### src/rtl/ptp_pkg.sv
// Shared types and constants for the PTP host bridge.
// Latency: n/a (declarations only).
// Backpressure: n/a.
package ptp_pkg;

    typedef enum logic [2:0] {
        ST_IDLE = 3'd0,
        ST_PRST = 3'd1,
        ST_HIGH = 3'd2,
        ST_LOW  = 3'd3,
        ST_DONE = 3'd4
    } ptp_state_e;

    localparam logic PTP_OP_LOAD  = 1'b0;
    localparam logic PTP_OP_FETCH = 1'b1;

    localparam logic [3:0] PTP_LOAD_BYTES  = 4'd4;
    localparam logic [3:0] PTP_FETCH_BYTES = 4'd8;

    // Little-endian byte select out of a 32-bit word.
    function automatic logic [7:0] word_byte(input logic [31:0] word, input logic [1:0] idx);
        return word[{idx, 3'b000} +: 8];
    endfunction

endpackage

### src/rtl/ptp_strobe_timer.sv
// Loadable 4-bit phase down-counter; phase_done_o is high while the count is zero.
// Latency: a load of V gives V+1 cycles until phase_done_o is seen (V = S-1 gives S cycles).
// Backpressure: none; the counter parks at zero until reloaded.
module ptp_strobe_timer (
    input  logic       clock,
    input  logic       reset_i,
    input  logic       load_i,
    input  logic [3:0] load_val_i,
    output logic       phase_done_o
);

    logic [3:0] count;

    // Count down from the loaded value and hold at zero.
    always_ff @(posedge clock) begin
        if (reset_i) begin
            count <= 4'd0;
        end else if (load_i) begin
            count <= load_val_i;
        end else if (count != 4'd0) begin
            count <= count - 4'd1;
        end
    end

    assign phase_done_o = (count == 4'd0);

endmodule

### src/rtl/ptp_host_bridge.sv
// Host end of the 8-bit PTP link: LOAD pushes a 32-bit word, FETCH pulls address+data words.
// Latency: LOAD 9S+1, FETCH 17S+1 cycles from acceptance to DONE; optional PTP_HOST_ADDR_CHECK_EN flags nonzero address bits [31:5].
// Backpressure: op_ready_o is high only in IDLE; commands offered while busy are ignored.
module ptp_host_bridge
    import ptp_pkg::*;
#(
    parameter int STROBE_CYCLES = 2
) (
    input  logic        clock,
    input  logic        reset_i,
    input  logic        op_valid_i,
    output logic        op_ready_o,
    input  logic        op_i,
    input  logic [31:0] wdata_i,
    output logic        rsp_valid_o,
    output logic [4:0]  rsp_addr_o,
    output logic [31:0] rsp_data_o,
    output logic        rsp_err_o,
    output logic [7:0]  ptp_byte_o,
    input  logic [7:0]  ptp_byte_i,
    output logic        ptp_ctrl_a_o,
    output logic        ptp_ctrl_b_o,
    output logic        ptp_reset_n_o
);

    localparam logic [3:0] PHASE_LOAD = 4'(STROBE_CYCLES - 1);

    ptp_state_e  state, state_nxt;
    logic        op, op_nxt;
    logic [31:0] wdata, wdata_nxt;
    logic [2:0]  k, k_nxt;
    logic [63:0] shift;
    logic        tmr_load;
    logic        phase_done;
    logic [3:0]  n_bytes;
    logic        accept;
    logic        rsp_fire;

    ptp_strobe_timer u_timer (
        .clock        (clock),
        .reset_i      (reset_i),
        .load_i       (tmr_load),
        .load_val_i   (PHASE_LOAD),
        .phase_done_o (phase_done)
    );

    assign accept   = op_valid_i & op_ready_o;
    assign n_bytes  = (op == PTP_OP_FETCH) ? PTP_FETCH_BYTES : PTP_LOAD_BYTES;
    assign rsp_fire = (state_nxt == ST_DONE) && (op == PTP_OP_FETCH);

    // Next-state logic: every phase change reloads the timer so each phase lasts S cycles.
    always_comb begin
        state_nxt = state;
        op_nxt    = op;
        wdata_nxt = wdata;
        k_nxt     = k;
        tmr_load  = 1'b0;
        case (state)
            ST_IDLE: begin
                if (accept) begin
                    op_nxt    = op_i;
                    wdata_nxt = wdata_i;
                    k_nxt     = 3'd0;
                    state_nxt = ST_PRST;
                    tmr_load  = 1'b1;
                end
            end
            ST_PRST: begin
                if (phase_done) begin
                    state_nxt = ST_HIGH;
                    tmr_load  = 1'b1;
                end
            end
            ST_HIGH: begin
                if (phase_done) begin
                    state_nxt = ST_LOW;
                    tmr_load  = 1'b1;
                end
            end
            ST_LOW: begin
                if (phase_done) begin
                    k_nxt = k + 3'd1;
                    if (({1'b0, k} + 4'd1) == n_bytes) begin
                        state_nxt = ST_DONE;
                    end else begin
                        state_nxt = ST_HIGH;
                        tmr_load  = 1'b1;
                    end
                end
            end
            ST_DONE: begin
                state_nxt = ST_IDLE;
            end
            default: begin
                state_nxt = ST_IDLE;
            end
        endcase
    end

    // Control state registers.
    always_ff @(posedge clock) begin
        if (reset_i) begin
            state <= ST_IDLE;
            op    <= PTP_OP_LOAD;
            wdata <= 32'd0;
            k     <= 3'd0;
        end else begin
            state <= state_nxt;
            op    <= op_nxt;
            wdata <= wdata_nxt;
            k     <= k_nxt;
        end
    end

    // FETCH capture: the chip's byte is taken on the last cycle of each strobe-high phase.
    always_ff @(posedge clock) begin
        if (reset_i) begin
            shift <= 64'd0;
        end else if ((state == ST_HIGH) && phase_done && (op == PTP_OP_FETCH)) begin
            shift[{k, 3'b000} +: 8] <= ptp_byte_i;
        end
    end

    // Link and handshake outputs are registered copies of what the next state implies.
    always_ff @(posedge clock) begin
        if (reset_i) begin
            op_ready_o    <= 1'b0;
            ptp_reset_n_o <= 1'b0;
            ptp_ctrl_a_o  <= 1'b0;
            ptp_ctrl_b_o  <= 1'b0;
            ptp_byte_o    <= 8'd0;
        end else begin
            op_ready_o    <= (state_nxt == ST_IDLE);
            ptp_reset_n_o <= (state_nxt != ST_PRST);
            ptp_ctrl_a_o  <= (state_nxt == ST_HIGH) && (op_nxt == PTP_OP_LOAD);
            ptp_ctrl_b_o  <= (state_nxt == ST_HIGH) && (op_nxt == PTP_OP_FETCH);
            if ((op_nxt == PTP_OP_LOAD) && ((state_nxt == ST_HIGH) || (state_nxt == ST_LOW))) begin
                ptp_byte_o <= word_byte(wdata_nxt, k_nxt[1:0]);
            end else begin
                ptp_byte_o <= 8'd0;
            end
        end
    end

    // Response registers: pulse valid for the DONE cycle, hold address/data until the next FETCH.
    always_ff @(posedge clock) begin
        if (reset_i) begin
            rsp_valid_o <= 1'b0;
            rsp_addr_o  <= 5'd0;
            rsp_data_o  <= 32'd0;
        end else begin
            rsp_valid_o <= rsp_fire;
            if (rsp_fire) begin
                rsp_addr_o <= shift[4:0];
                rsp_data_o <= shift[63:32];
            end
        end
    end

`ifdef PTP_HOST_ADDR_CHECK_EN
    // Address-word sanity: the baby's RAM has 32 words, so bits [31:5] must be zero.
    always_ff @(posedge clock) begin
        if (reset_i) begin
            rsp_err_o <= 1'b0;
        end else if (rsp_fire) begin
            rsp_err_o <= |shift[31:5];
        end
    end
`else
    assign rsp_err_o = 1'b0;
    wire unused_addr_hi = |shift[31:5];
`endif

endmodule
### config.mk
export PLATFORM = asap7
export DESIGN_NAME = ptp_host_bridge
export DESIGN_NICKNAME = d
export VERILOG_FILES = /design/src/rtl/ptp_pkg.sv /design/src/rtl/ptp_strobe_timer.sv /design/src/rtl/ptp_host_bridge.sv
export SDC_FILE = /design/constraint.sdc
export NUM_CORES = 1
export LEC_CHECK = 0
export BUFFER_PORTS_ARGS = -buffer_cell BUFx2_ASAP7_75t_R
export CELL_PAD_IN_SITES_DETAIL_PLACEMENT = 0
export CELL_PAD_IN_SITES_GLOBAL_PLACEMENT = 1
export CORE_ASPECT_RATIO = 1.1
export CORE_MARGIN = 1
export CORE_UTILIZATION = 41
export CORNER = TC
export DETAILED_ROUTE_END_ITERATION = 6
export PLACE_DENSITY_LB_ADDON = 0.08
export REMOVE_ABC_BUFFERS = 1
export SLEW_MARGIN = 20
export SYNTH_ARGS = -nofsm -noshare
export SYNTH_HDL_FRONTEND = slang
export SYNTH_SLANG_ARGS = --single-unit
### constraint.sdc
# times in ps, capacitances in fF
create_clock -name clock -period 300 [get_ports clock]
set_input_delay 45 -clock clock [delete_from_list [all_inputs] [get_ports clock]]
set_output_delay 45 -clock clock [all_outputs]
set_load 10 [all_outputs]
==> results of run 1 <==
## layer usage
| metal | GRT usage, % | share of wire (%) | vias to the layer above |
|---|---|---|---|
| M7 | 0 | 0 | - |
| M6 | 0 | 0 | 0 |
| M5 | 3.14 | 3.9 | 0 |
| M4 | 2.50 | 7.0 | 66 |
| M3 | 15.8 | 49 | 271 |
| M2 | 16.5 | 40 | 3220 |
| M1 | - | - | 2474 |
## kinds of logic after synthesis
family                    count (synthesis)  synth area share, %
and+or+nand+nor                         218                 24.1
DFF                                     130                 44.7
buffers and inverters                   151                 10.7
other                                     1               0.0515
xor gates and xnor gates                  2                0.378
AOI/OAI and AO/OA                       151                 20.1
## area by class of cell
cell class | instances | area share, %
multi-input combinational | 371 | 36.8
sequential | 130 | 36.4
timing repair buffer | 172 | 13.5
clock buffer | 22 | 4.81
inverter | 99 | 4.19
tap | 110 | 3.08
clock inverter | 10 | 1.14
tie | 1 | 0.0421
## power by group
group / switching [mW] / leakage (nW) / internal, mW
Combinational: 0.216 / 72.7 / 0.184
Clock: 0.233 / 8.81 / 0.371
Sequential: 0.0174 / 28.5 / 0.580
## per-stage QoR
| stage | setup WS [ps] | hold slack, ps |
|---|---|---|
| after global placement | 3.09 | 69.9 |
| after detailed placement | -0.107 | 69.8 |
| after global routing | -2.73 | 0.166 |
| final | 3.49 | 3.95 |
| after CTS | 3.23 | 0.327 |
| after floorplan | -186 | 39.7 |
## cells in the final DEF, fill, tap and decap left out
cell type and n:
NOR2x2 1, DFFHQNx1 130, AO33x2 8, OA211x2 62, AND3x4 2, INVx2 2, OA21x2 40, INVx3 3
TIELOx1 1, NAND2x1 61, INVx6 2, AOI21x1 3, AND4x1 2, AND5x2 3, AO21x1 22, AND2x2 29
BUFx24 3, NOR2x1 51, NAND2x2 2, AND2x4 1, OR4x1 20, INVx5 4, BUFx2 129, CKINVDCx5p33 1
XNOR2x2 1, BUFx6f 13, XOR2x2 1, AND3x1 32, BUFx3 28, NAND3x1 3, OR3x1 6, AO221x1 16
OR5x1 4, INVx1 97, BUFx4 1, BUFx4f 2, AND4x2 1, BUFx10 18
## state kept, by name, summed over array words and instances, names as in the netlist
register	cells
ptp_byte_o	8
ptp_reset_n_o	1
ptp_ctrl_a_o	1
ptp_ctrl_b_o	1
op	1
shift	37
u_timer.count	4
op_ready_o	1
rsp_valid_o	1
k	3
rsp_addr_o	5
rsp_data_o	32
wdata	32
state	3
## how the worst min path moves through the flow
stage,endpoint,slack (ps),cells after the start
finish,wdata[19],4,3
global route,wdata[18],0.2,3
CTS,wdata[22],0.3,3
detailed placement,op,70,2
global placement,op,70,2
floorplan,op,40,1
## timing repair
item,CTS,global route
endpoints found under the hold margin,39,13
setup buffers,0,0
setup endpoints to repair,6,25
hold buffers,24,13
pin swaps,1,5
resized for setup,4,5
## critical path, delay by kind of cell, from the launching register on
| kind | cells | cell delay (ps) |
|---|---|---|
| AOI/OAI and AO/OA | 1 | 28 |
| buffers and inverters | 2 | 56 |
| DFF | 1 | 61 |
| and+or+nand+nor | 4 | 132 |
==> summary by stage, run 1 <==
Timing
At the pin with the least slew margin, the transition time is around 180 ps. Headroom to the max-slew limit came out at around 43%. The post-route clock skew is about 6 ps.

The number of slew-limit violations in the final report is 0. The total setup violations reported at the end of the flow is 0. The share of the clock period used by the worst path after layout is between 90% and 100%. The total count of hold-check failures in the final report is 0.

Counting I/O delays and the setup requirement, the final critical path takes 297 ps. Summed over all failing endpoints, the final setup total negative slack is 0 ps. Setup repair after global routing could not meet its margin everywhere. The maximum frequency from static timing analysis is between 3 and 4 GHz.

Finish
The post-route cell area is between 100 and 150 um^2. The post-route core utilization is 51.3%. After the last flow step, the layout net total stands at approximately 840.

The final-layout fill cell count is between 1000 and 1500. In the final layout, flip-flops and latches occupy 37.9 um^2. The number of standard cells in the layout, taps in and fillers out is ~900.

The count of antenna diodes in the layout is 0. The fraction of layout instances using a drive strength above 1 is approximately 44%. The relative area change from synthesis to final layout is 22.5%. In the final layout, the multi-input gates occupy approximately 38 um^2.

Pwr
The leakage power is 110 nW. Overall power consumption after layout is estimated at roughly 1.6 mW. For this design the ratio of total power to cell area is about 15000 nW/um^2. Across the VDD grid, the largest voltage drop is about 0.0044 V.

Global routing
For this run, the total global-route usage over all layers was measured as under 10%. The first-pass GRT wire length is 2680 um. The number of global-route vias before repair was 5749. The maximum number of pins on one net before global-route repair is around 110.

The total global routing overflow is 0.

Synth
Summed over all instances, the cell type with the most area after synthesis is DFFHQNx1. Of the post-synthesis cell area, the dominant cell type holds around 45%. Synthesis instantiated 30 different standard cells from the library. The average cell area after synthesis is 0.130 um^2.

The synthesized design contains 130 register bits. The share of flip-flops with an asynchronous set or reset after synthesis is 0%. Synthesis handed over a netlist of between 600 and 700 instances. In the synthesized netlist, the cells that appear most often are 130 x DFFHQNx1, 99 x INVx1, 62 x OA211x2. The most used flip-flop cell after synthesis is DFFHQNx1. Sequential cells were found to cover between 40% and 50% of the synthesized design area.

The synthesized netlist occupies a cell area of 84.9 um^2. The number of warnings reported in the yosys synthesis log is 1. The most frequent cell after synthesis is DFFHQNx1. Yosys attributes the largest share of cell area to DFFHQNx1 45%, OA211x2 8.5%, NAND2x1 6.3%.

Floorplanning
The initial utilization of the core area, before any placement, comes to a little over two fifths. In this run the count of I/O pins placed on the die edge is 95. In this run the vertical extent of the chip is between 15 and 20 um. The die covers about 270 um^2. The die is 15.7 um wide. In this run the core area contains 55 standard-cell rows. The core footprint is approximately 200 um^2.

Worst setup path
The endpoint identified for the worst register-to-register timing path is rsp_data_o[24]. The critical path goes through AND5x2 > NAND2x2 > OR5x1 > BUFx6f > BUFx3 > NAND2x1 > OA211x2. The worst reg2reg path startpoint is u_timer.count[2]. The largest incremental delay on the critical path is roughly 60 ps. The largest fanout of any net on the critical path is 9. The kind of start point of the critical path is a register. The origin of the worst setup path is u_timer.count[2].

The last element of the critical path is rsp_data_o[24]. The slowest stage of the critical path is the DFFHQNx1 cell. The critical path is of the reg2reg type.

The depth of the most critical reg-to-reg path is 7. For the worst setup path, the data required time is 368 ps. The endpoint type of the worst setup path is a register. The setup slack on the worst flop-to-flop path is between 3 and 4 ps. The arrival time reported for the critical path endpoint is roughly 360 ps.

Detailed routing
Detailed routing placed a total of 117 um of wire on M4. The detail-routed via count per cell is 6.59. After detailed routing, the average wire length per cell comes to around 1.8 um.

The routed design uses approximately 830 um of M3 wire. The wire length after detailed routing is between 1500 and 2000 um. The routed layout has 6031 vias. The remaining antenna violation count after routing is 0. For this block, the initial DRC count from the detailed router was about 160. For this run, design rule violations remaining after detail routing come to 0.

The M2 wire length is approximately 670 um. Before antenna repair, the detailed router went through 4 iterations.

Clock tree
The number of clock buffers added by TritonCTS is 17. The insertion delay of the later-clocked pin in the worst-skew pair is about 84 ps. The TritonCTS clock tree is built.

The number of clock sinks is between 100 and 150. The tree is rooted in a BUFx4. In this run the deepest clock path goes through 2 buffers. The post-CTS clock slew at the launch and capture registers of the worst setup and hold paths is 17 ps. The deepest level of the CTS H-tree is 4.

Worst hold path
The worst hold path belongs to the class in2reg. The launch point of the worst hold path is wdata_i[19].

Placed design
At the end of routability-driven placement, the weighted congestion stood at around 0.55. After detailed placement, the total cell area comes to around 95 um^2. During placement, the flow inserted port buffers numbering between 90 and 100. Once placement completed, the tool counted placed cells totaling 846. Summed over all nets, the half-perimeter wirelength after detailed placement is approximately 1100 um.

Run status
The run finished with clean final reports.

Run
The max-capacitance violation count is 0.
No activity file was read; power rests on OpenSTA's default activity.
==> run 2, diff against run 1 <==
--- a/config.mk
+++ b/config.mk
@@ -10,8 +10,9 @@
 export CELL_PAD_IN_SITES_GLOBAL_PLACEMENT = 1
 export CORE_ASPECT_RATIO = 1.1
 export CORE_MARGIN = 1
-export CORE_UTILIZATION = 41
+export CORE_UTILIZATION = 49
 export CORNER = TC
+export CTS_BUF_LIST = BUFx4_ASAP7_75t_R BUFx8_ASAP7_75t_R BUFx16f_ASAP7_75t_R
 export DETAILED_ROUTE_END_ITERATION = 6
 export PLACE_DENSITY_LB_ADDON = 0.08
 export REMOVE_ABC_BUFFERS = 1
==> constraint.sdc (replaced) <==
# times in ps, capacitances in fF
create_clock -name clock -period 381 [get_ports clock]
set_input_delay 57.15 -clock clock [delete_from_list [all_inputs] [get_ports clock]]
set_output_delay 57.15 -clock clock [all_outputs]
set_load 10 [all_outputs]
==> summary by stage, run 2 (synthesis results as in run 1) <==
Finish
Largest registers: shift: 37 flops, rsp_data_o: 32 flops, wdata: 32 flops (unchanged). The register with the most flip-flops is shift (unchanged). The flip-flop count of the largest register, all copies and words added is 37 (unchanged). The post-route cell area was 102 um^2 (was 104 um^2).

The relative area change from synthesis to final layout is 19.7% (was 22.5%). The count of antenna diodes in the layout is 0 (unchanged). The fraction of layout instances using a drive strength above 1 is 42.5% (was 44.3%). The count of nets after finishing is 817 (was 836). The number of standard cells in the layout, taps in and fillers out is 886 (was 915). The most common cell after layout, fill and taps aside was BUFx2 (was DFFHQNx1).

The post-route core utilization is 60.4% (was 51.3%). Commonest cells after routing, fill and taps aside: 138 x BUFx2, 130 x DFFHQNx1, 98 x INVx1 (was 130 x DFFHQNx1, 129 x BUFx2, 97 x INVx1).

Detailed routing
The iteration count of the initial detailed-routing pass is 4 (unchanged). The total via count in the routed design is 6013 (was 6031). The violation count after the first detailed-route iteration is 179 (was 157). The detail-routed via count per cell is 6.79 (was 6.59).

The average detailed-routed wire length per instance is 1.83 um (about the same). The wire length after detailed routing was 1620 um (was 1680 um). The number of DRC violations after detailed routing is 0 (unchanged). The remaining antenna violation count after routing is 0 (unchanged).

Timing
The total setup violations reported at the end of the flow is 0 (unchanged). The worst slew slack as a fraction of its limit came to 47.1% (was 42.7%). The worst hold margin is 5.04 ps (was 3.95 ps). The pin slew with the least headroom to its limit was 169 ps (was 183 ps). The share of the clock period used by the worst path after layout is 95.5% (was 98.8%). The aggregate negative setup slack is 0 ps (unchanged). Setup repair after global routing missed its margin: false (was true).

The maximum frequency from static timing analysis was 2.75 GHz (was 3.37 GHz). The number of slew-limit violations in the final report is 0 (unchanged). The clock period minus worst slack came to 364 ps (was 297 ps). The total count of hold-check failures in the final report is 0 (unchanged).

The post-route clock skew came to 7.96 ps (was 5.98 ps).

Worst setup path
The reg-to-reg critical path endpoint is rsp_data_o[26] (was rsp_data_o[24]). The endpoint required time on the critical path came to 469 ps (was 368 ps). The arrival time reported for the critical path endpoint is 452 ps (was 364 ps). The kind of critical path was reg2reg (unchanged). The setup slack on the worst flop-to-flop path is 17 ps (was 3 ps). The largest fanout of any net on the critical path was 74 (was 9). The worst reg2reg path startpoint is u_timer.count[2] (unchanged). The kind of start point of the critical path is a register (unchanged). The depth of the most critical reg-to-reg path is 6 (was 7). The endpoint type of the worst setup path is a register (unchanged).

Global routing
The total global routing overflow came to 0 (unchanged). The number of global-route vias before repair is 5944 (was 5749). The maximum number of pins on one net before global-route repair was 111 (unchanged).

The global-route usage over all layers came to 8.90% (was 7.77%). The first-pass GRT wire length is 2660 um (was 2680 um).

Floorplanning
The I/O pin count is 95 (unchanged). The initial standard-cell utilization of the core is 50.4% (was 41.8%). The core footprint came to 168 um^2 (was 203 um^2).

The die footprint is 230 um^2 (was 269 um^2). The placement row count came to 50 (was 55). The height of the die was 15.8 um (was 17.1 um). The die extent in x came to 14.6 um (was 15.7 um).

Clock tree
The maximum count of clock buffers along a single path is 2 (unchanged). The insertion delay of the later-clocked pin in the worst-skew pair was 107 ps (was 84 ps). The deepest level of the CTS H-tree is 4 (unchanged). The root buffer cell is BUFx4 (unchanged). The number of clock sinks came to 130 (unchanged). The number of setup buffers added after CTS was 0 (unchanged). The post-CTS clock slew at the launch and capture registers of the worst setup and hold paths is 14 ps (was 17 ps).

The number of gates given a new drive strength after cts is 0 (was 4). The TritonCTS clock tree was built (unchanged). The CTS buffer count is 17 (unchanged).

Placed design
The detailed-placement wirelength estimate came to 1030 um (was 1120 um). The last weighted congestion value of the routability-driven placer is 0.541 (was 0.549). The post-placement cell count is 809 (was 846).

The count of input and output buffers came to 93 (unchanged). The instance area after placement came to 91.3 um^2 (was 94.6 um^2).

Pwr
The maximum VDD drop was 0.00421 V (was 0.00438 V). The power density over cell area is 13000 nW/um^2 (was 15400 nW/um^2). The leakage power was 105 nW (was 110 nW).

Run
The max-capacitance violation count was 0 (unchanged).

Run status
Result of the run: finished clean (unchanged).

Worst hold path
The worst min-delay path class is in2reg (unchanged). The launch point of the worst hold path was ptp_byte_i[7] (was wdata_i[19]). The cell count of the worst hold path is 3 (unchanged).

The end of the worst hold path is shift[55] (was wdata[19]).
-- run 2: what timing repair did --
action | in CTS | in global routing
hold buffers | 45 | 0
endpoints found under the setup margin | 0 | 0
endpoints found under the hold margin | 68 | 0
-- run 2: how the worst max path moves through the flow --
stage,to,slack [ps],start
2_1_floorplan,rsp_addr_o[0],-105,u_timer.count[1]
3_3_place_gp,rsp_data_o[12],48,u_timer.count[2]
3_5_place_dp,rsp_data_o[28],44,u_timer.count[2]
4_1_cts,rsp_data_o[28],40,u_timer.count[2]
5_1_grt,rsp_addr_o[4],17,u_timer.count[2]
6_report,rsp_data_o[26],17,u_timer.count[2]
-- run 2: layer usage --
metal	wire length, um	track usage [%]
M3	808	18.3
M2	627	18.5
M5	55	3.33
M6	0	0
M4	128	3.33
M7	0	0
-- run 2: where the power goes --
group          switching, mW  leakage [nW]  internal [mW]
sequential            0.0146          28.5          0.458
combinational          0.163          65.3          0.126
clock                  0.187          10.7          0.370
total                  0.364           105          0.955
-- run 2: critical path, stage by stage, from the launching register on --
cell and delay [ps]:
DFFHQNx1 76, AND5x2 60, NAND2x2 17, OR5x1 51
BUFx6f 32, NAND2x1 31, OA211x2 32
-- run 2: metrics by stage --
stage	total power, mW	worst slack, ps
finish	1.32	17.2
CTS	1.32	40.3
global route	1.35	17.5
global placement	0.761	48.0
floorplan	0.706	-105
detailed placement	0.763	44.5
-- run 2: cell type report --
class                   instances  area, um^2
clock buffers                  24        6.53
clock inverters                 8       0.539
fillers                       896        66.7
inverters                      99        4.34
multi-input cells             371        37.8
flip-flops and latches        130        37.9
well taps                     100        2.92
tie cells                       1      0.0437
repair buffers                153        11.5
==> run 3, diff against run 2 <==
--- a/config.mk
+++ b/config.mk
@@ -5,12 +5,13 @@
 export SDC_FILE = /design/constraint.sdc
 export NUM_CORES = 1
 export LEC_CHECK = 0
+export ABC_AREA = 1
 export BUFFER_PORTS_ARGS = -buffer_cell BUFx2_ASAP7_75t_R
 export CELL_PAD_IN_SITES_DETAIL_PLACEMENT = 0
 export CELL_PAD_IN_SITES_GLOBAL_PLACEMENT = 1
 export CORE_ASPECT_RATIO = 1.1
 export CORE_MARGIN = 1
-export CORE_UTILIZATION = 49
+export CORE_UTILIZATION = 50
 export CORNER = TC
 export CTS_BUF_LIST = BUFx4_ASAP7_75t_R BUFx8_ASAP7_75t_R BUFx16f_ASAP7_75t_R
 export DETAILED_ROUTE_END_ITERATION = 6
==> summary by stage, run 3 <==
Run status
Result of the run: finished clean (unchanged).

Pwr
The leakage power came to 103 nW (was 105 nW). The maximum VDD drop was 0.00493 V (was 0.00421 V). The total power was 1.50 mW (was 1.32 mW).

The power density over cell area came to 13100 nW/um^2 (was 13000 nW/um^2).

Placed design
The worst-case setup slack after placement came to 34.8 ps (was 44.5 ps). The instance area after placement came to 104 um^2 (was 91.3 um^2). The last weighted congestion value of the routability-driven placer is 0.553 (was 0.541).

The count of input and output buffers is 93 (unchanged). The detailed-placement wirelength estimate came to 1260 um (was 1030 um).

Synth
The synthesized cell area was 96.1 um^2 (was 84.9 um^2). The biggest area consumer among synthesized cells is DFFHQNx1 (unchanged). The share of flip-flops with an asynchronous set or reset after synthesis is 0% (unchanged). The synthesized instance count came to 748 (was 653).

The most frequently used flop master after synthesis is DFFHQNx1 (unchanged). The number of library cell types mapped by synthesis is 28 (was 30). The number of warnings reported in the yosys synthesis log is 1 (unchanged). The sequential area share after synthesis is 39.5% (was 44.7%).

The most frequent cell after synthesis was DFFHQNx1 (unchanged). The average cell area after synthesis came to 0.128 um^2 (was 0.130 um^2). List of most frequent post-synthesis cells: 130 x DFFHQNx1, 128 x INVx1, 96 x NOR2x1 (was 130 x DFFHQNx1, 99 x INVx1, 62 x OA211x2). Most area-consuming cells after synthesis: DFFHQNx1 39%, AOI21x1 11%, NOR2x1 8.7% (was DFFHQNx1 45%, OA211x2 8.5%, NAND2x1 6.3%).

The synthesized flop and latch total is 130 (unchanged). The portion of synthesized cell area occupied by the leading cell type is 39.5% (was 44.7%).

Global routing
The maximum number of pins on one net before global-route repair is 53 (was 111). The global-route usage over all layers is 9.02% (was 8.90%). The number of global-route vias before repair was 6346 (was 5944).

The first-pass GRT wire length is 2960 um (was 2660 um). The total global routing overflow is 0 (unchanged).

Clock tree
The post-CTS clock slew at the launch and capture registers of the worst setup and hold paths is 14 ps (about the same). The number of setup buffers added after CTS is 0 (unchanged). The insertion delay of the later-clocked pin in the worst-skew pair came to 107 ps (about the same). The root buffer cell is BUFx4 (unchanged). The maximum count of clock buffers along a single path is 2 (unchanged). The deepest level of the CTS H-tree was 4 (unchanged).

The CTS buffer count is 17 (unchanged). The number of clock sinks is 130 (unchanged). The TritonCTS clock tree is built (unchanged). The number of gates given a new drive strength after cts is 0 (unchanged). The cts-stage hold buffer count is 30 (was 45).

Run
The max-capacitance violation count is 0 (unchanged).

Worst hold path
The worst min-delay path class is in2reg (unchanged).

Finish
Largest registers: shift: 37 flops, rsp_data_o: 32 flops, wdata: 32 flops (unchanged). The relative area change from synthesis to final layout is 19.3% (was 19.7%). The most common cell after layout, fill and taps aside is DFFHQNx1 (was BUFx2). The register with the most flip-flops was shift (unchanged). The post-route core utilization is 60.8% (was 60.4%). The flip-flop count of the largest register, all copies and words added is 37 (unchanged).

The count of antenna diodes in the layout is 0 (unchanged). The count of nets after finishing is 907 (was 817). The fraction of layout instances using a drive strength above 1 is 27.5% (was 42.5%). The post-route cell area is 115 um^2 (was 102 um^2).

Commonest cells after routing, fill and taps aside: 130 x DFFHQNx1, 128 x INVx1, 126 x BUFx2 (was 138 x BUFx2, 130 x DFFHQNx1, 98 x INVx1).

Floorplanning
The initial standard-cell utilization of the core is 50.9% (was 50.4%). The height of the die is 16.5 um (was 15.8 um). The die footprint is 252 um^2 (was 230 um^2).

The core footprint is 189 um^2 (was 168 um^2). The placement row count is 53 (was 50). The I/O pin count came to 95 (unchanged). The die extent in x is 15.2 um (was 14.6 um).

Timing
The total setup violations reported at the end of the flow is 0 (unchanged). The number of slew-limit violations in the final report is 0 (unchanged). The post-route clock skew came to 7.57 ps (was 7.96 ps). The final worst setup slack is 30.7 ps (was 17.2 ps). The maximum frequency from static timing analysis is 2.85 GHz (was 2.75 GHz). The total count of hold-check failures in the final report is 0 (unchanged). The worst slew slack as a fraction of its limit was 51.9% (was 47.1%). The pin slew with the least headroom to its limit is 154 ps (was 169 ps).

The clock period minus worst slack is 350 ps (was 364 ps). The share of the clock period used by the worst path after layout was 91.9% (was 95.5%). Setup repair after global routing missed its margin: false (unchanged). The aggregate negative setup slack is 0 ps (unchanged).

Worst setup path
The endpoint type of the worst setup path is a register (unchanged). The kind of critical path is reg2reg (unchanged). The kind of start point of the critical path was a register (unchanged). The largest fanout of any net on the critical path is 16 (was 74). The endpoint required time on the critical path is 476 ps (was 469 ps). The arrival time reported for the critical path endpoint is 445 ps (was 452 ps).

Detailed routing
The number of DRC violations after detailed routing is 0 (unchanged). The violation count after the first detailed-route iteration was 69 (was 179). The total via count in the routed design was 6239 (was 6013).

The iteration count of the initial detailed-routing pass is 3 (was 4). The average detailed-routed wire length per instance is 1.83 um (about the same). The detail-routed via count per cell is 6.35 (was 6.79). The remaining antenna violation count after routing is 0 (unchanged). The wire length after detailed routing is 1800 um (was 1620 um).
-- run 3: path summary, 6_finish.rpt --
| path | startpoint | end | slack [ps] | depth (start not counted) |
|---|---|---|---|---|
| worst max-delay path | state[0] | ptp_byte_o[0] | 31 | 7 |
| worst min-delay path | wdata_i[30] | wdata[30] | 0.7 | 5 |
| worst max register to register | state[0] | ptp_byte_o[0] | 31 | 7 |
| worst min register to register | rsp_data_o[27] | rsp_data_o[27] | 60 | 1 |
-- run 3: kinds of logic (layout without fill, tap and decap cells) --
group / after synthesis / count (layout) / synth area share (%)
XOR/XNOR: 1 / 1 / 0.167
AND/OR/NAND/NOR: 245 / 245 / 25.7
other: 1 / 1 / 0.0455
AO/OA/AOI/OAI: 194 / 194 / 24.8
buffers and inverters: 177 / 305 / 9.73
flip-flops: 130 / 130 / 39.5
-- run 3: area by class of cell --
| type | instances | area, um^2 |
|---|---|---|
| fillers | 1022 | 74.0 |
| tie cells | 1 | 0.0437 |
| multi-input cells | 440 | 48.8 |
| flip-flops and latches | 130 | 37.9 |
| clock inverters | 6 | 0.510 |
| inverters | 133 | 5.93 |
| well taps | 106 | 3.09 |
| clock buffers | 26 | 7.54 |
| repair buffers | 140 | 10.8 |
-- run 3: worst max-delay path, stage by stage, from the launching register on --
cell and delay (ps):
DFFHQNx1 78, INVx2 24, NOR2x1 56, NAND2x2 51
NAND3x2 69, AOI21x1 21, OAI21x1 18, AOI21x1 14
-- run 3: power by group --
part	internal (mW)	total, mW	switching, mW
clock network	0.428	0.627	0.199
logic	0.117	0.383	0.267
registers	0.468	0.492	0.0230
-- run 3: stage by stage --
step / hold slack, ps / cells
after global placement: 59.7 / 916
after floorplan: 51.9 / 704
final: 0.692 / 982
after CTS: 0.0748 / 978
after global routing: 0.550 / 982
after detailed placement: 59.1 / 916
-- run 3: layer usage --
metal / wire [um] / track usage, % / up-vias
M1: - / - / 2615
M6: 0 / 0 / 0
M2: 689 / 18.7 / 3336
M5: 63 / 2.98 / 0
M3: 940 / 19.2 / 215
M4: 105 / 2.92 / 73
M7: 0 / 0 / -
